Note: the PDK is modified. The flow below ran on ASAP7 with modified .lib files, in which the cells' delays, pin capacitances and power were randomly rescaled. The results are therefore not those of the original ASAP7. The other PDK files (.lef, .gds, wire RC) are unchanged.

<file path="src/rtl/regfile_write_arbiter.sv">
// rtl/regfile_write_arbiter.sv - two-requester FIFO'd round-robin arbiter for the register file write port
module regfile_write_arbiter #(
    parameter int DATA_WIDTH = 32,
    parameter int ADDR_WIDTH = 5,
    parameter int FIFO_DEPTH = 2
) (
    input  logic                  CLK,
    input  logic                  RST,
    input  logic                  A_VALID,
    output logic                  A_READY,
    input  logic [ADDR_WIDTH-1:0] A_ADDR,
    input  logic [DATA_WIDTH-1:0] A_DATA,
    input  logic                  B_VALID,
    output logic                  B_READY,
    input  logic [ADDR_WIDTH-1:0] B_ADDR,
    input  logic [DATA_WIDTH-1:0] B_DATA,
    output logic [ADDR_WIDTH-1:0] RF_ADDR_W,
    output logic [DATA_WIDTH-1:0] RF_DATA_W,
    output logic                  RF_WRITE,
    output logic                  RF_READ,
    input  logic [ADDR_WIDTH-1:0] CHK_ADDR1,
    input  logic [ADDR_WIDTH-1:0] CHK_ADDR2,
    output logic                  CHK_PEND1,
    output logic                  CHK_PEND2,
    output logic                  IDLE
);

    localparam int PW = (FIFO_DEPTH > 1) ? $clog2(FIFO_DEPTH) : 1;
    localparam int CW = PW + 1;

    // Index 0 is requester A, index 1 is requester B.
    logic [ADDR_WIDTH-1:0] addr_mem_q [2][FIFO_DEPTH];
    logic [DATA_WIDTH-1:0] data_mem_q [2][FIFO_DEPTH];
    logic [PW-1:0]         wptr_q [2];
    logic [PW-1:0]         wptr_d [2];
    logic [PW-1:0]         rptr_q [2];
    logic [PW-1:0]         rptr_d [2];
    logic [CW-1:0]         count_q [2];
    logic [CW-1:0]         count_d [2];

    logic                  pri_q, pri_d;
    logic                  rf_write_q, rf_write_d;
    logic [ADDR_WIDTH-1:0] rf_addr_q, rf_addr_d;
    logic [DATA_WIDTH-1:0] rf_data_q, rf_data_d;

    logic [1:0]            in_valid, ready, push, grant, nonempty;
    logic [ADDR_WIDTH-1:0] in_addr [2];
    logic [DATA_WIDTH-1:0] in_data [2];
    logic [ADDR_WIDTH-1:0] head_addr [2];
    logic [DATA_WIDTH-1:0] head_data [2];
    logic [ADDR_WIDTH-1:0] gnt_addr;
    logic [DATA_WIDTH-1:0] gnt_data;
    logic [PW-1:0]         slot_off;
    logic                  hit1, hit2;

    // Handshake, FIFO heads and pointer/count next-state; ready only reflects
    // occupancy at the start of the cycle, so a same-cycle pop never frees a slot.
    always_comb begin
        in_valid     = {B_VALID, A_VALID};
        in_addr[0]   = A_ADDR;
        in_addr[1]   = B_ADDR;
        in_data[0]   = A_DATA;
        in_data[1]   = B_DATA;
        for (int r = 0; r < 2; r++) begin
            nonempty[r]  = (count_q[r] != '0);
            ready[r]     = (count_q[r] != CW'(FIFO_DEPTH)) && !RST;
            push[r]      = in_valid[r] && ready[r];
            head_addr[r] = addr_mem_q[r][rptr_q[r]];
            head_data[r] = data_mem_q[r][rptr_q[r]];
            wptr_d[r]    = push[r]  ? wptr_q[r] + PW'(1) : wptr_q[r];
            rptr_d[r]    = grant[r] ? rptr_q[r] + PW'(1) : rptr_q[r];
            count_d[r]   = count_q[r] + CW'(push[r]) - CW'(grant[r]);
        end
        A_READY = ready[0];
        B_READY = ready[1];
    end

    // Round-robin grant and the registered write-port image; an address-0 head
    // is popped and still flips priority, but never raises the write strobe.
    always_comb begin
        grant[0]   = nonempty[0] && (!nonempty[1] || !pri_q);
        grant[1]   = nonempty[1] && (!nonempty[0] ||  pri_q);
        gnt_addr   = grant[1] ? head_addr[1] : head_addr[0];
        gnt_data   = grant[1] ? head_data[1] : head_data[0];
        pri_d      = pri_q;
        if (grant[0]) begin
            pri_d = 1'b1;
        end else if (grant[1]) begin
            pri_d = 1'b0;
        end
        rf_write_d = (|grant) && (gnt_addr != '0);
        rf_addr_d  = rf_write_d ? gnt_addr : rf_addr_q;
        rf_data_d  = rf_write_d ? gnt_data : rf_data_q;
    end

    // Control state: pointers, counts, priority and the write-port registers.
    always_ff @(posedge CLK) begin
        if (RST) begin
            for (int r = 0; r < 2; r++) begin
                wptr_q[r]  <= '0;
                rptr_q[r]  <= '0;
                count_q[r] <= '0;
            end
            pri_q      <= 1'b0;
            rf_write_q <= 1'b0;
            rf_addr_q  <= '0;
            rf_data_q  <= '0;
        end else begin
            for (int r = 0; r < 2; r++) begin
                wptr_q[r]  <= wptr_d[r];
                rptr_q[r]  <= rptr_d[r];
                count_q[r] <= count_d[r];
            end
            pri_q      <= pri_d;
            rf_write_q <= rf_write_d;
            rf_addr_q  <= rf_addr_d;
            rf_data_q  <= rf_data_d;
        end
    end

    // FIFO storage; written only on an accepted handshake, which reset blocks.
    always_ff @(posedge CLK) begin
        for (int r = 0; r < 2; r++) begin
            if (push[r]) begin
                addr_mem_q[r][wptr_q[r]] <= in_addr[r];
                data_mem_q[r][wptr_q[r]] <= in_data[r];
            end
        end
    end

    // Hazard lookup: a slot is live when its distance from the read pointer
    // is below the count; the in-flight write also counts as pending.
    always_comb begin
        hit1     = 1'b0;
        hit2     = 1'b0;
        slot_off = '0;
        for (int r = 0; r < 2; r++) begin
            for (int i = 0; i < FIFO_DEPTH; i++) begin
                slot_off = PW'(i) - rptr_q[r];
                if ({1'b0, slot_off} < count_q[r]) begin
                    if (addr_mem_q[r][i] == CHK_ADDR1) hit1 = 1'b1;
                    if (addr_mem_q[r][i] == CHK_ADDR2) hit2 = 1'b1;
                end
            end
        end
        if (rf_write_q && rf_addr_q == CHK_ADDR1) hit1 = 1'b1;
        if (rf_write_q && rf_addr_q == CHK_ADDR2) hit2 = 1'b1;
        CHK_PEND1 = hit1 && (CHK_ADDR1 != '0);
        CHK_PEND2 = hit2 && (CHK_ADDR2 != '0);
    end

    assign RF_ADDR_W = rf_addr_q;
    assign RF_DATA_W = rf_data_q;
    assign RF_WRITE  = rf_write_q;
    assign RF_READ   = ~rf_write_q;
    assign IDLE      = ~nonempty[0] & ~nonempty[1] & ~rf_write_q;

endmodule
</file>
<file path="config.mk">
export PLATFORM = asap7
export DESIGN_NAME = regfile_write_arbiter
export DESIGN_NICKNAME = d
export VERILOG_FILES = /design/src/rtl/regfile_write_arbiter.sv
export SDC_FILE = /design/constraint.sdc
export NUM_CORES = 1
export LEC_CHECK = 0
export ABC_AREA = 0
export BC_NLDM_LIB_FILES = /design/modified/asap7sc7p5t_AO_RVT_FF_nldm_211120.lib /design/modified/asap7sc7p5t_INVBUF_RVT_FF_nldm_220122.lib /design/modified/asap7sc7p5t_OA_RVT_FF_nldm_211120.lib /design/modified/asap7sc7p5t_SIMPLE_RVT_FF_nldm_211120.lib /design/modified/asap7sc7p5t_SEQ_RVT_FF_nldm_220123.lib
export BUFFER_PORTS_ARGS = -buffer_cell BUFx3_ASAP7_75t_R
export CORE_MARGIN = 0.75
export CORE_UTILIZATION = 54
export CORNER = BC
export CTS_BUF_LIST = BUFx2_ASAP7_75t_R
export DETAILED_ROUTE_END_ITERATION = 10
export PLACE_DENSITY = 0.79
export SETUP_SLACK_MARGIN = 5.0
export SLEW_MARGIN = 0
export SYNTH_ARGS = -nofsm -noshare
export SYNTH_HDL_FRONTEND = slang
export SYNTH_SLANG_ARGS = --single-unit
export TNS_END_PERCENT = 10
</file>
<file path="constraint.sdc">
# times in ps, capacitances in fF
create_clock -name CLK -period 250 [get_ports CLK]
set_clock_uncertainty 10 [all_clocks]
set_input_delay 25 -clock CLK [delete_from_list [all_inputs] [get_ports CLK]]
set_output_delay 25 -clock CLK [all_outputs]
set_load 1 [all_outputs]
</file>
<file path="asap7_excerpts/config.mk">
# Excerpt of asap7/config.mk
# The design's config.mk overrides what is set with ?=.
export DONT_USE_CELLS          = *x1p*_ASAP7* *xp*_ASAP7*
export DONT_USE_CELLS          += SDF* ICG*
export IO_PLACER_H             ?= M4
export IO_PLACER_V             ?= M5
export MIN_ROUTING_LAYER       ?= M2
export MIN_CLK_ROUTING_LAYER   ?= M4
export MAX_ROUTING_LAYER       ?= M7
</file>
<file path="asap7_excerpts/tech.lef">
# Excerpt of asap7/lef/asap7_tech_1x_201209.lef
LAYER M2
  TYPE ROUTING ;
  DIRECTION HORIZONTAL ;
  WIDTH 0.018 ;
  PITCH 0.045 0.036 ;
END M2
LAYER M3
  TYPE ROUTING ;
  DIRECTION VERTICAL ;
  PITCH 0.036 ;
  WIDTH 0.018 ;
END M3
LAYER M4
  TYPE ROUTING ;
  DIRECTION HORIZONTAL ;
  PITCH 0.048 ;
  WIDTH 0.024 ;
END M4
LAYER M5
  TYPE ROUTING ;
  DIRECTION VERTICAL ;
  PITCH 0.048 ;
  WIDTH 0.024 ;
END M5
LAYER M6
  TYPE ROUTING ;
  DIRECTION HORIZONTAL ;
  PITCH 0.064 ;
  WIDTH 0.032 ;
END M6
LAYER M7
  TYPE ROUTING ;
  DIRECTION VERTICAL ;
  PITCH 0.064 ;
  WIDTH 0.032 ;
  TYPE ROUTING ;
  DIRECTION VERTICAL ;
END M7
# Excerpt of asap7/lef/asap7sc7p5t_28_R_1x_220121a.lef
SITE asap7sc7p5t
  CLASS CORE ;
  SIZE 0.054 BY 0.270 ;
END asap7sc7p5t
</file>
<file path="asap7_excerpts/setRC.tcl">
# Excerpt of asap7/setRC.tcl
# kohm/um and fF/um, for estimates until the routed wires are extracted.
set_layer_rc -layer M2 -resistance 4.62311E-02 -capacitance 1.84542E-01
set_layer_rc -layer M3 -resistance 3.63251E-02 -capacitance 1.53955E-01
set_layer_rc -layer M4 -resistance 2.03083E-02 -capacitance 1.89434E-01
set_layer_rc -layer M5 -resistance 1.93005E-02 -capacitance 1.71593E-01
set_layer_rc -layer M6 -resistance 1.18619E-02 -capacitance 1.76146E-01
set_layer_rc -layer M7 -resistance 1.25311E-02 -capacitance 1.47030E-01
set_wire_rc -signal -resistance 3.23151E-02 -capacitance 1.73323E-01
set_wire_rc -clock -resistance 5.13971E-02 -capacitance 1.44549E-01
</file>
<file path="asap7_excerpts/modified/cells.lib">
/* modified .lib (not the original values) */
/* An excerpt, not the whole library; the values are the modified ones that the flow read. Cells:
   for some kinds of gate, the type with the most instances after synthesis of run 1. Some cells of
   the worst setup path after synthesis of run 1 are included. Some of that path's arcs have their
   delay table, with only the index points near the path's slews and loads. Of an arc's conditions,
   only those that set its delay on the path are kept. The other tables are samples, cut to their
   first index points. Units and nominal conditions, the same in each file, are given once.
   Everything else is left out. */
/* /design/modified/asap7sc7p5t_AO_RVT_FF_nldm_211120.lib (modified) */
library (asap7sc7p5t_AO_RVT_FF_nldm_211120) {
  delay_model : table_lookup;
  capacitive_load_unit (1,ff);
  leakage_power_unit : "1pW";
  time_unit : "1ps";
  voltage_unit : "1V";
  nom_voltage : 0.77;
  lu_table_template (delay_template_7x7_x1) {
    variable_1 : input_net_transition;
    variable_2 : total_output_net_capacitance;
  }
  power_lut_template (power_template_7x7_x1) {
    variable_1 : input_transition_time;
    variable_2 : total_output_net_capacitance;
  }
  cell (AO21x1_ASAP7_75t_R) {
    area : 0.08748;
    leakage_power () {
      value : 68.8927;
    }
    pin (Y) {
      direction : output;
      function : "(A1 * A2) + (B)";
      internal_power () {
        related_pin : "B";
        when : "(!A1 * !A2)";
        rise_power (power_template_7x7_x1) {
          index_1 ("5, 10, 20");
          index_2 ("0.72, 1.44, 2.88");
          values ( \
            "0.122072, 0.127815, 0.132795", \
            "0.11621, 0.120936, 0.126091", \
            "0.112778, 0.117062, 0.122506" \
          );
        }
      }
    }
    pin (A1) {
      direction : input;
      capacitance : 0.638608;
      rise_capacitance : 0.638608;
      fall_capacitance : 0.629945;
    }
    pin (A2) {
      direction : input;
      capacitance : 0.653198;
      rise_capacitance : 0.653198;
      fall_capacitance : 0.653021;
    }
    pin (B) {
      direction : input;
      capacitance : 0.653497;
      rise_capacitance : 0.645623;
      fall_capacitance : 0.653497;
    }
  }
  cell (AO21x2_ASAP7_75t_R) {
    area : 0.10206;
    pin (Y) {
      direction : output;
      function : "(A1 * A2) + (B)";
      timing () {
        related_pin : "B";
        timing_sense : positive_unate;
        timing_type : combinational;
        when : "(!A1 * A2)";
        cell_fall (delay_template_7x7_x1) {
          index_1 ("10, 20, 40");
          index_2 ("2.88, 5.76");
          values ( \
            "31.8245, 37.8482", \
            "35.0835, 41.0939", \
            "40.7449, 46.8247" \
          );
        }
      }
    }
    pin (A1) {
      direction : input;
      capacitance : 0.638224;
      rise_capacitance : 0.638224;
      fall_capacitance : 0.631294;
    }
    pin (A2) {
      direction : input;
      capacitance : 0.654625;
      rise_capacitance : 0.654546;
      fall_capacitance : 0.654625;
    }
    pin (B) {
      direction : input;
      capacitance : 0.654885;
      rise_capacitance : 0.647474;
      fall_capacitance : 0.654885;
    }
  }
}
/* /design/modified/asap7sc7p5t_INVBUF_RVT_FF_nldm_220122.lib (modified) */
library (asap7sc7p5t_INVBUF_RVT_FF_nldm_211120) {
  lu_table_template (delay_template_7x7_x1) {
    variable_1 : input_net_transition;
    variable_2 : total_output_net_capacitance;
  }
  cell (BUFx2_ASAP7_75t_R) {
    area : 0.0729;
    leakage_power () {
      value : 92.1973;
    }
    pin (Y) {
      direction : output;
      function : "A";
    }
    pin (A) {
      direction : input;
      capacitance : 0.663598;
      rise_capacitance : 0.663598;
      fall_capacitance : 0.663212;
    }
  }
  cell (BUFx6f_ASAP7_75t_R) {
    area : 0.1458;
    pin (Y) {
      direction : output;
      function : "A";
      timing () {
        related_pin : "A";
        timing_sense : positive_unate;
        timing_type : combinational;
        cell_fall (delay_template_7x7_x1) {
          index_1 ("5, 10, 20, 40, 80");
          index_2 ("2.88, 5.76, 11.52");
          values ( \
            "12.7117, 14.4894, 17.4767", \
            "14.568, 16.3327, 19.3421", \
            "17.9203, 19.7123, 22.6666", \
            "22.7316, 24.6231, 27.7143", \
            "29.4805, 31.5373, 34.8618" \
          );
        }
      }
    }
    pin (A) {
      direction : input;
      capacitance : 1.53313;
      rise_capacitance : 1.53313;
      fall_capacitance : 1.52906;
    }
  }
  cell (INVx1_ASAP7_75t_R) {
    area : 0.04374;
    leakage_power () {
      value : 34.8993;
    }
    pin (Y) {
      direction : output;
      function : "!A";
      timing () {
        related_pin : "A";
        timing_sense : negative_unate;
        timing_type : combinational;
        cell_rise (delay_template_7x7_x1) {
          index_1 ("5, 10, 20");
          index_2 ("0.72, 1.44");
          values ( \
            "4.68473, 6.46604", \
            "6.01789, 7.98289", \
            "7.90457, 10.5147" \
          );
        }
      }
    }
    pin (A) {
      direction : input;
      capacitance : 0.868319;
      rise_capacitance : 0.868271;
      fall_capacitance : 0.868319;
    }
  }
}
/* /design/modified/asap7sc7p5t_OA_RVT_FF_nldm_211120.lib (modified) */
library (asap7sc7p5t_OA_RVT_FF_nldm_211120) {
  lu_table_template (delay_template_7x7_x1) {
    variable_1 : input_net_transition;
    variable_2 : total_output_net_capacitance;
  }
  cell (OA211x2_ASAP7_75t_R) {
    area : 0.11664;
    leakage_power () {
      value : 110.969;
    }
    pin (Y) {
      direction : output;
      function : "(A1 * B * C) + (A2 * B * C)";
    }
    pin (A1) {
      direction : input;
      capacitance : 0.519519;
      rise_capacitance : 0.515173;
      fall_capacitance : 0.519519;
    }
    pin (A2) {
      direction : input;
      capacitance : 0.547602;
      rise_capacitance : 0.547264;
      fall_capacitance : 0.547602;
    }
    pin (B) {
      direction : input;
      capacitance : 0.419536;
      rise_capacitance : 0.419536;
      fall_capacitance : 0.413079;
    }
    pin (C) {
      direction : input;
      capacitance : 0.429371;
      rise_capacitance : 0.429371;
      fall_capacitance : 0.421576;
    }
  }
  cell (OA21x2_ASAP7_75t_R) {
    area : 0.10206;
    pin (Y) {
      direction : output;
      function : "(A1 * B) + (A2 * B)";
      timing () {
        related_pin : "A1";
        timing_sense : positive_unate;
        timing_type : combinational;
        cell_fall (delay_template_7x7_x1) {
          index_1 ("5, 10, 20");
          index_2 ("1.44, 2.88");
          values ( \
            "23.6144, 27.0694", \
            "25.0973, 28.5452", \
            "28.154, 31.5912" \
          );
        }
      }
    }
    pin (A1) {
      direction : input;
      capacitance : 0.593623;
      rise_capacitance : 0.585715;
      fall_capacitance : 0.593623;
    }
    pin (A2) {
      direction : input;
      capacitance : 0.62255;
      rise_capacitance : 0.62255;
      fall_capacitance : 0.622484;
    }
    pin (B) {
      direction : input;
      capacitance : 0.610868;
      rise_capacitance : 0.610868;
      fall_capacitance : 0.604082;
    }
  }
}
/* /design/modified/asap7sc7p5t_SIMPLE_RVT_FF_nldm_211120.lib (modified) */
library (asap7sc7p5t_SIMPLE_RVT_FF_nldm_250407) {
  lu_table_template (delay_template_7x7) {
    variable_1 : input_net_transition;
    variable_2 : total_output_net_capacitance;
  }
  power_lut_template (power_template_7x7) {
    variable_1 : input_transition_time;
    variable_2 : total_output_net_capacitance;
  }
  cell (AND2x2_ASAP7_75t_R) {
    area : 0.08748;
    cell_leakage_power : 161.759;
    leakage_power () {
      value : 161.759;
    }
    pin (Y) {
      direction : output;
      function : "(A * B)";
    }
    pin (A) {
      direction : input;
      capacitance : 0.571182;
      rise_capacitance : 0.571182;
      fall_capacitance : 0.559778;
    }
    pin (B) {
      direction : input;
      capacitance : 0.582781;
      rise_capacitance : 0.5819;
      fall_capacitance : 0.582781;
    }
  }
  cell (AND2x4_ASAP7_75t_R) {
    area : 0.1458;
    pin (Y) {
      direction : output;
      function : "(A * B)";
      timing () {
        related_pin : "A";
        timing_sense : positive_unate;
        timing_type : combinational;
        cell_fall (delay_template_7x7) {
          index_1 ("10, 20");
          index_2 ("5.76, 11.52");
          values ( \
            "14.7436, 17.837", \
            "17.4178, 20.5144" \
          );
        }
      }
    }
    pin (A) {
      direction : input;
      capacitance : 1.13957;
      rise_capacitance : 1.13957;
      fall_capacitance : 1.11674;
    }
    pin (B) {
      direction : input;
      capacitance : 1.09817;
      rise_capacitance : 1.09622;
      fall_capacitance : 1.09817;
    }
  }
  cell (NAND2x1_ASAP7_75t_R) {
    area : 0.08748;
    cell_leakage_power : 100.041;
    leakage_power () {
      value : 100.041;
    }
    pin (Y) {
      direction : output;
      function : "(!A) + (!B)";
      timing () {
        related_pin : "A";
        timing_sense : negative_unate;
        timing_type : combinational;
        cell_rise (delay_template_7x7) {
          index_1 ("5, 10, 20");
          index_2 ("0.72, 1.44");
          values ( \
            "6.9019, 8.68391", \
            "8.36064, 10.1533", \
            "10.9419, 13.0749" \
          );
        }
      }
    }
    pin (A) {
      direction : input;
      capacitance : 1.4782;
      rise_capacitance : 1.4782;
      fall_capacitance : 1.43207;
    }
    pin (B) {
      direction : input;
      capacitance : 1.48035;
      rise_capacitance : 1.47815;
      fall_capacitance : 1.48035;
    }
  }
  cell (NOR2x1_ASAP7_75t_R) {
    area : 0.08748;
    cell_leakage_power : 64.6808;
    leakage_power () {
      value : 64.6808;
    }
    pin (Y) {
      direction : output;
      function : "(!A * !B)";
      timing () {
        related_pin : "A";
        timing_sense : negative_unate;
        timing_type : combinational;
        cell_rise (delay_template_7x7) {
          index_1 ("5, 10");
          index_2 ("0.72, 1.44, 2.88");
          values ( \
            "8.03138, 10.2675, 14.6409", \
            "9.47399, 11.7814, 16.1768" \
          );
        }
      }
      internal_power () {
        related_pin : "B";
        rise_power (power_template_7x7) {
          index_1 ("5, 10");
          index_2 ("0.72, 1.44, 2.88");
          values ( \
            "0.786749, 0.804931, 0.819554", \
            "0.766534, 0.781612, 0.801483" \
          );
        }
      }
    }
    pin (A) {
      direction : input;
      capacitance : 1.31822;
      rise_capacitance : 1.27383;
      fall_capacitance : 1.31822;
    }
    pin (B) {
      direction : input;
      capacitance : 1.33607;
      rise_capacitance : 1.33607;
      fall_capacitance : 1.3337;
    }
  }
  cell (OR3x1_ASAP7_75t_R) {
    area : 0.08748;
    cell_leakage_power : 69.8944;
    leakage_power () {
      value : 69.8944;
    }
    pin (Y) {
      direction : output;
      function : "(A) + (B) + (C)";
      timing () {
        related_pin : "A";
        timing_sense : positive_unate;
        timing_type : combinational;
        cell_rise (delay_template_7x7) {
          index_1 ("5, 10");
          index_2 ("0.72, 1.44");
          values ( \
            "12.5818, 15.2033", \
            "14.3542, 16.979" \
          );
        }
      }
    }
    pin (A) {
      direction : input;
      capacitance : 0.699454;
      rise_capacitance : 0.699454;
      fall_capacitance : 0.69814;
    }
    pin (B) {
      direction : input;
      capacitance : 0.65611;
      rise_capacitance : 0.643562;
      fall_capacitance : 0.65611;
    }
    pin (C) {
      direction : input;
      capacitance : 0.691507;
      rise_capacitance : 0.677484;
      fall_capacitance : 0.691507;
    }
  }
  cell (XNOR2x2_ASAP7_75t_R) {
    area : 0.16038;
    cell_leakage_power : 189.869;
    leakage_power () {
      value : 189.869;
    }
    pin (Y) {
      direction : output;
      function : "(A * B) + (!A * !B)";
      timing () {
        related_pin : "A";
        timing_sense : non_unate;
        timing_type : combinational;
        cell_rise (delay_template_7x7) {
          index_1 ("5, 10");
          index_2 ("1.44, 2.88, 5.76");
          values ( \
            "20.5279, 22.7727, 26.8028", \
            "21.6718, 23.9219, 27.9479" \
          );
        }
      }
    }
    pin (A) {
      direction : input;
      capacitance : 1.40691;
      rise_capacitance : 1.39858;
      fall_capacitance : 1.40691;
    }
    pin (B) {
      direction : input;
      capacitance : 1.31864;
      rise_capacitance : 1.31864;
      fall_capacitance : 1.19368;
    }
  }
}
/* /design/modified/asap7sc7p5t_SEQ_RVT_FF_nldm_220123.lib (modified) */
library (asap7sc7p5t_SEQ_RVT_FF_nldm_220123) {
  lu_table_template (delay_template_7x7) {
    variable_1 : input_net_transition;
    variable_2 : total_output_net_capacitance;
  }
  power_lut_template (passive_power_template_7x1) {
    variable_1 : input_transition_time;
  }
  cell (DFFHQNx1_ASAP7_75t_R) {
    area : 0.2916;
    leakage_power () {
      value : 134.121;
    }
    pin (QN) {
      direction : output;
      function : "IQN";
      timing () {
        related_pin : "CLK";
        timing_sense : non_unate;
        timing_type : rising_edge;
        cell_fall (delay_template_7x7) {
          index_1 ("5, 10");
          index_2 ("0.72, 1.44, 2.88");
          values ( \
            "31.8988, 35.4311, 41.1498", \
            "33.4085, 36.9439, 42.664" \
          );
        }
      }
    }
    pin (CLK) {
      direction : input;
      capacitance : 0.715154;
      rise_capacitance : 0.708905;
      fall_capacitance : 0.715154;
      internal_power () {
        when : "(!D * !QN)";
        fall_power (passive_power_template_7x1) {
          index_1 ("5, 10, 20");
          values ( \
            "0.693441, 0.687844, 0.682862" \
          );
        }
      }
    }
    pin (D) {
      direction : input;
      capacitance : 0.851249;
      rise_capacitance : 0.851249;
      fall_capacitance : 0.848381;
    }
    ff (IQN,IQNN) {
      clocked_on : "CLK";
      next_state : "!D";
    }
  }
}
</file>
Results with the modified .lib:
Cells and area after synthesis of run 1, for the excerpt's cell types --
Cells by type:
- DFFHQNx1 | count 195, area of all instances 56.862 um^2
- AO21x1 | count 158, area of all instances 13.822 um^2
- NOR2x1 | count 156, area of all instances 13.647 um^2
- INVx1 | count 150, area of all instances 6.561 um^2
- BUFx2 | count 84, area of all instances 6.124 um^2
- NAND2x1 | count 80, area of all instances 6.998 um^2
- OA211x2 | count 70, area of all instances 8.165 um^2
- OR3x1 | count 46, area of all instances 4.024 um^2
- XNOR2x2 | count 45, area of all instances 7.217 um^2
- AND2x2 | count 18, area of all instances 1.575 um^2
- OA21x2 | count 12, area of all instances 1.225 um^2
- BUFx6f | count 5, area of all instances 0.729 um^2
- AND2x4 | count 1, area of all instances 0.146 um^2
- AO21x2 | count 1, area of all instances 0.102 um^2
- other types (19) | count 91, area of all instances 13.530 um^2
- all cells | count 1112, area of all instances 140.726 um^2

Slew, load and delay along the worst setup path after synthesis of run 1 --
OpenSTA, ideal clock, no wires.
Start of the path: kind reg-to-reg, clock arrival at the launching flip-flop 0.0 ps
Arcs:
- DFFHQNx1 | timing arc CLK -> QN, transitions rise -> fall, slew at the input 0.0 ps, fanout 1, load capacitance 1.53 fF, arc delay 34.3 ps, arrival at the output 34.3 ps
- BUFx6f | timing arc A -> Y, transitions fall -> fall, slew at the input 17.6 ps, fanout 8, load capacitance 6.86 fF, arc delay 19.5 ps, arrival at the output 53.7 ps
- AND2x4 | timing arc A -> Y, transitions fall -> fall, slew at the input 10.3 ps, fanout 10, load capacitance 8.37 fF, arc delay 16.2 ps, arrival at the output 70.0 ps
- AO21x2 | timing arc B -> Y, transitions fall -> fall, slew at the input 11.7 ps, fanout 4, load capacitance 4.25 fF, arc delay 35.2 ps, arrival at the output 105.2 ps
- BUFx6f | timing arc A -> Y, transitions fall -> fall, slew at the input 21.9 ps, fanout 10, load capacitance 5.02 fF, arc delay 19.7 ps, arrival at the output 124.9 ps
- OA211x2 | timing arc B -> Y, transitions fall -> fall, slew at the input 8.8 ps, fanout 1, load capacitance 0.59 fF, arc delay 34.9 ps, arrival at the output 159.8 ps
- OA21x2 | timing arc A1 -> Y, transitions fall -> fall, slew at the input 12.7 ps, fanout 2, load capacitance 1.10 fF, arc delay 25.1 ps, arrival at the output 184.9 ps
- AO221x1 | timing arc C -> Y, transitions fall -> fall, slew at the input 10.1 ps, fanout 1, load capacitance 0.41 fF, arc delay 30.7 ps, arrival at the output 215.6 ps
- OA211x2 | timing arc B -> Y, transitions fall -> fall, slew at the input 10.7 ps, fanout 1, load capacitance 0.85 fF, arc delay 36.4 ps, arrival at the output 252.0 ps
At the end point: arrival 252.0 ps, required time 228.4 ps, setup slack -23.6 ps

Results with the modified .lib:
==> impl_metrics.json, run 1 <==
{
  "rsz0062_at_grt": "true",
  "min_period_ps": 325.8,
  "ys_seq_elements": 195,
  "clock_latency_ps": 83,
  "vias": 11820,
  "start_util": 0.5490,
  "critical_path.startpoint_type": "flop",
  "overflow": 0,
  "numPortBuffers": 131,
  "avgViaCountPerCell": 6.683,
  "cap_violations": 0,
  "die_x_um": 17.64,
  "coreArea_um2": 256.3,
  "wl_m2_mm": 1.314,
  "cts.sinks": 195,
  "cts_tree": "built",
  "p_leak_nw": 127.5,
  "tns_ps": -1009,
  "syn_area_um2": 140.7,
  "clk_path_buf_depth": 2,
  "setup_violations": 44,
  "fp.dieH_um": 17.64,
  "worst_slew_pin_slew_ps": 87.35,
  "slew_headroom": 0.7270,
  "h-tree-depth": 4,
  "place_ws_ps": -13.37,
  "power.density_mw_per_mm2": 22140,
  "fin_ws_ps": -75.81,
  "final_cells": 1768,
  "ir_drop_mv": 9.427,
  "worst-setup-path-type": "reg2out",
  "crit_arrival_ps": 291,
  "yosys.cell_types.count": 33,
  "dp.cells": 1345,
  "drc": 0,
  "final_util": 0.7451,
  "hold_class": "in2reg",
  "grt_pass1_wl_mm": 5.037,
  "drive_above_1_share": 0.4830,
  "outcome": "finished, violations left",
  "seq_area_frac_synth": 0.4041,
  "final_hold_viol_count": 0,
  "cts.reportedPaths.clkPinSlew_ps": 59,
  "yosys_warnings": 1,
  "drv_slew": 0,
  "grt_pass1_vias": 10550,
  "route.m4.wl_um": 394,
  "n_antenna_cell": 0,
  "min_period_over_period": 1.303,
  "finalPower_mw": 4.229,
  "synth_area_per_cell_um2": 0.1266,
  "postRouteAntennaNets": 0,
  "syn_inst": 1112,
  "cts_buffers": 17,
  "pin_count": 132,
  "dp_hpwl_mm": 2.110,
  "wl_per_cell_um": 1.955,
  "rows": 59,
  "routed_wirelength_mm": 3.457,
  "drtPass1Iterations": 4,
  "placement.cell_area_um2": 156.3,
  "stdcell_area_um2": 191.0,
  "grt_usage": 0.1259,
  "violations": "negative setup slack",
  "area_growth_pct": 35.73,
  "cp_max_fo": 4,
  "fin_nets": 1725,
  "die_area_um2": 311.3,
  "gp_congestion": 0.5656,
  "grt_max_degree": 40,
  "worstPathRequired_ps": 215,
  "cts_root_buffer": "BUFx2",
  "route.m3.wl_mm": 1.662,
  "clock.fmax_mhz": 3069,
  "drt_iter0_markers": 239,
  "n_fill_cell": 1175,
  "synth.net_count": 1200,
  "cp-end-kind": "output pin",
  "hold_ws_ps": 3.071
}
what timing repair did:
action / CTS / global route
endpoints found under the setup margin: 40 / 54
setup buffers: 11 / 9
hold buffers: 281 / 79
hold endpoints to repair: 193 / 107
pin swaps: 14 / 11
gates cloned: 4 / 7
resized for setup: 20 / 29
cell type report:
| cell class | instances | area (um^2) | share of cell area |
|---|---|---|---|
| multi-input combinational | 675 | 70.39 | 0.3685 |
| sequential | 195 | 56.91 | 0.2979 |
| timing repair buffer | 598 | 49.67 | 0.2601 |
| inverter | 150 | 6.590 | 0.03450 |
| tap | 118 | 3.441 | 0.01801 |
| clock inverter | 14 | 2.697 | 0.01412 |
| clock buffer | 18 | 1.312 | 0.006870 |
layer usage:
metal	part of all wire	track usage	vias up
M1	-	-	4696
M2	0.38	0.3149	6242
M3	0.48	0.2434	767
M4	0.11	0.02939	111
M5	0.025	0.02872	0
M6	0	0	0
M7	0	0	-
cells in the mapped netlist (all sizes together):
cell type	n	share of area
AO221	2	0.0021
AND4	1	0.00073
AO21	159	0.099
OA33	1	0.0010
BUF	92	0.051
OA222	1	0.0012
AO222	1	0.0012
AOI21	10	0.0083
XOR2	4	0.0046
DFFHQN	195	0.40
AOI211	2	0.0025
OA21	12	0.0087
OR2	1	0.00062
INV	150	0.047
NOR2	156	0.097
OR5	3	0.0025
NAND2	81	0.051
OA211	70	0.058
OR4	9	0.0065
AND2	19	0.012
AOI221	34	0.049
XNOR2	45	0.051
OAI21	3	0.0025
AND5	1	0.00083
OA22	1	0.0010
AND3	13	0.0081
OR3	46	0.029
where the power goes:
| group | total [mW] | internal [mW] | switching [mW] |
|---|---|---|---|
| Clock | 0.825 | 0.191 | 0.634 |
| Combinational | 1.59 | 0.945 | 0.644 |
| Sequential | 1.81 | 1.54 | 0.277 |
path summary, 6_finish.rpt:
path	start	to	slack, ps	depth (start not counted)
max	addr_mem_q[0][12]	CHK_PEND2	-76	7
min reg2reg	RF_DATA_W[3]	RF_DATA_W[3]	44	1
max reg2reg	rptr_q[0][1]	RF_DATA_W[6]	-35	10
min	B_ADDR[3]	addr_mem_q[0][13]	3	6
registers in the layout (all words and copies together) (netlist names):
name / count
RF_ADDR_W: 5
addr_mem_q: 20
pri_q: 1
data_mem_q: 128
count_q: 4
RF_WRITE: 1
rptr_q: 2
RF_DATA_W: 32
wptr_q: 2
critical path: stages (launching register included):
cell,delay [ps]
DFFHQNx1,61
XNOR2x2,30
OR4x1,33
OR3x1,28
AND5x1,14
INVx1,5
OA21x2,21
BUFx3,14
cells in the final DEF, fill, tap and decap left out, drive strengths merged:
cell type  instances
OA211             70
DFFHQN           195
OA22               1
AOI21             10
AO221              2
OR4                9
XNOR2             45
AOI221            34
OA21              12
AOI211             2
OR3               46
AND2              19
NAND2             81
AO222              1
OA33               1
CKINVDC            5
OA222              1
BUF              616
AND5               1
XOR2               4
AO21             159
OAI21              3
NOR2             156
INV              159
OR5                3
AND4               1
OR2                1
AND3              13
cell families (layout without fill, tap and decap cells):
kind of cell,Yosys count,after routing,share of synthesized area
compound gates,296,296,0.2349
xor+xnor,49,49,0.05584
buf+inv,242,780,0.09739
flops,195,195,0.4041
simple gates,330,330,0.2078
Note: power is estimated with default switching activity, not from simulation.
==> run 2: changes to the inputs <==
--- a/config.mk
+++ b/config.mk
@@ -9,12 +9,13 @@
 export BC_NLDM_LIB_FILES = /design/modified/asap7sc7p5t_AO_RVT_FF_nldm_211120.lib /design/modified/asap7sc7p5t_INVBUF_RVT_FF_nldm_220122.lib /design/modified/asap7sc7p5t_OA_RVT_FF_nldm_211120.lib /design/modified/asap7sc7p5t_SIMPLE_RVT_FF_nldm_211120.lib /design/modified/asap7sc7p5t_SEQ_RVT_FF_nldm_220123.lib
 export BUFFER_PORTS_ARGS = -buffer_cell BUFx3_ASAP7_75t_R
 export CORE_MARGIN = 0.75
-export CORE_UTILIZATION = 54
+export CORE_UTILIZATION = 57
 export CORNER = BC
 export CTS_BUF_LIST = BUFx2_ASAP7_75t_R
 export DETAILED_ROUTE_END_ITERATION = 10
-export PLACE_DENSITY = 0.79
+export PLACE_DENSITY = 0.8
 export SETUP_SLACK_MARGIN = 5.0
+export SKIP_CTS_REPAIR_TIMING = 1
 export SLEW_MARGIN = 0
 export SYNTH_ARGS = -nofsm -noshare
 export SYNTH_HDL_FRONTEND = slang
==> constraint.sdc (replaced) <==
# times in ps, capacitances in fF
create_clock -name CLK -period 380 [get_ports CLK]
set_clock_uncertainty 10 [all_clocks]
set_input_delay 38 -clock CLK [delete_from_list [all_inputs] [get_ports CLK]]
set_output_delay 38 -clock CLK [all_outputs]
set_load 1 [all_outputs]
Results with the modified .lib:
==> run 2 against run 1 <==
Compared with the run above:
- the flow finishes with violations (negative hold slack)
- clock power fell by 38%
- routed wire length fell by 16%
- hold slack got worse by 36 ps
- non-clock buffer count fell by 186
- sequential power fell by 33%
- combinational power fell by 42%
- via count fell by 10%
- register-to-register slack improved by 100 ps
- flip-flop and latch count did not move
- final cell count fell by 11%
- die area fell by 4.8%
- sequential share of layout area rose by 3.0 points
- critical path type unchanged
- critical endpoint unchanged
- highest routed layer unchanged
==> impl_metrics.json, run 2 (synthesis results as in run 1) <==
{
  "outcome": "finished, violations left",
  "violations": "negative hold slack",
  "place_ws_ps": 83.60,
  "slowest_stage": "DFFHQNx2",
  "crit_family": "flip-flops",
  "ir_drop_mv": 5.328,
  "largest_reg_flops": 128,
  "grt_pass1_wl_mm": 4.150,
  "postRouteAntennaNets": 0,
  "fp.dieH_um": 17.21,
  "grt_max_degree": 66,
  "cts.sinks": 195,
  "wl_per_cell_um": 1.839,
  "dp_hpwl_mm": 1.877,
  "reg2reg_to": "RF_DATA_W[25]",
  "p_leak_nw": 110.2,
  "worst_slew_pin_slew_ps": 127.4,
  "pin_count": 132,
  "overflow": 0,
  "r2r_slack_ps": 69,
  "r2r-start": "count_q[0][3]",
  "fin_nets": 1539,
  "cp-end-kind": "output pin",
  "die_x_um": 17.21,
  "coreArea_um2": 241.0,
  "min_period_ps": 352.4,
  "gp_congestion": 0.5606,
  "drive_above_1_share": 0.4146,
  "hold_ws_ps": -33.23,
  "clock.fmax_mhz": 2838,
  "area_growth_pct": 23.11,
  "rr_worst_depth": 7,
  "fin_ws_ps": 27.60,
  "grt_usage": 0.1071,
  "drv_slew": 0,
  "stdcell_area_um2": 173.3,
  "worstPathBufferInverterCount": 3,
  "finalPower_mw": 2.647,
  "drc": 0,
  "min_path_cells": 2,
  "numPortBuffers": 131,
  "cts_root_buffer": "BUFx2",
  "power.density_mw_per_mm2": 15280,
  "clock_latency_ps": 81,
  "comb_power_share": 0.348,
  "cts_tree": "built",
  "cap_violations": 0,
  "hold_end": "data_mem_q[0][27]",
  "rows": 57,
  "drtPass1Iterations": 3,
  "cp_cell_sequence": "INVx1, OA21x2, OR5x1, AND5x1, INVx1, OA21x2, BUFx3",
  "grt_pass1_vias": 8417,
  "placement.cell_area_um2": 150.5,
  "power_frac_clock": 0.193,
  "min_period_over_period": 0.9274,
  "h-tree-depth": 4,
  "drt_iter0_markers": 238,
  "rsz0062_at_grt": "false",
  "switchingPower_mw": 0.9650,
  "tns_ps": 0,
  "avgViaCountPerCell": 6.724,
  "hold_start": "A_DATA[27]",
  "slew_headroom": 0.6018,
  "slowest_delay_ps": 66,
  "start_util": 0.5839,
  "final_hold_viol_count": 47,
  "p_int_mw": 1.681,
  "most-common-layout-cells": "282 x BUFx2, 193 x DFFHQNx1, 157 x AO21x1",
  "die_area_um2": 296.3,
  "setup_violations": 0,
  "critical_path.startpoint_type": "flop",
  "clk_path_buf_depth": 2,
  "vias": 10610,
  "switching_share": 0.3646,
  "p_seq_frac": 0.459,
  "cts.reportedPaths.clkPinSlew_ps": 57,
  "cp_max_fo": 11,
  "worst-setup-path-type": "reg2out",
  "worstPathRequired_ps": 332,
  "hold_class": "in2reg",
  "final_common_cell": "BUFx2",
  "final_util": 0.7189,
  "crit_arrival_ps": 304,
  "routed_wirelength_mm": 2.902,
  "n_antenna_cell": 0,
  "cts_buffers": 17
}
==> run 2: changes by cell type in the layout (fill, tap and decap cells not counted), moves of 3 or more <==
cell,delta
BUFx6f,-15
BUFx4f,-3
BUFx3,-64
BUFx2,-96
BUFx12f,-5
INVx5,-3
CKINVDCx10,-3
==> run 2: power groups by stage <==
stage | Clock [mW] | Combinational, mW | Sequential, mW
2_1_floorplan | 0 | 0.716 | 1.20
3_3_place_gp | 0 | 0.797 | 1.23
3_5_place_dp | 0 | 0.805 | 1.23
4_1_cts | 0.511 | 0.807 | 1.21
5_1_grt | 0.535 | 0.960 | 1.23
6_report | 0.511 | 0.920 | 1.22
==> run 2: cell type report <==
cell class | instances | area (um^2)
Multi-Input combinational cell | 675 | 70.20
Fill cell | 1214 | 67.75
Sequential cell | 195 | 56.89
Timing Repair Buffer | 412 | 32.72
Inverter | 150 | 6.576
Tap cell | 114 | 3.324
Clock inverter | 14 | 2.231
Clock buffer | 18 | 1.312
==> run 2: how the worst max path moves through the flow <==
stage	start	end	slack, ps	cells past startpoint
after floorplan	count_q[0][3]	RF_ADDR_W[0]	106	8
after detailed placement	count_q[0][0]	RF_ADDR_W[0]	84	7
final	rptr_q[0][1]	CHK_PEND2	28	7
after global placement	count_q[0][0]	RF_ADDR_W[0]	87	7
after CTS	rptr_q[0][0]	CHK_PEND1	10	7
after global routing	rptr_q[0][1]	CHK_PEND2	14	7
==> run 2: metrics by stage <==
step,cells,hold WS (ps)
2_1_floorplan,1112,38.57
3_3_place_gp,1282,41.79
6_report,1578,-33.23
4_1_cts,1314,-38.85
5_1_grt,1578,-39.82
3_5_place_dp,1282,42.06
==> run 2: worst register-to-register path: cells and delay by family, from the launching register on <==
family,cells,stage delay [ps]
buffers and inverters,1,27
AND/OR/NAND/NOR,3,81
AO/OA/AOI/OAI,3,122
flip-flops,1,64
==> run 2: metal layers <==
layer	up-vias	wire [um]	global-route usage
M1	4324	-	-
M4	86	271	0.02963
M2	5627	1229	0.2949
M7	-	0	0
M6	0	0	0
M5	0	71	0.02364
M3	573	1331	0.1809
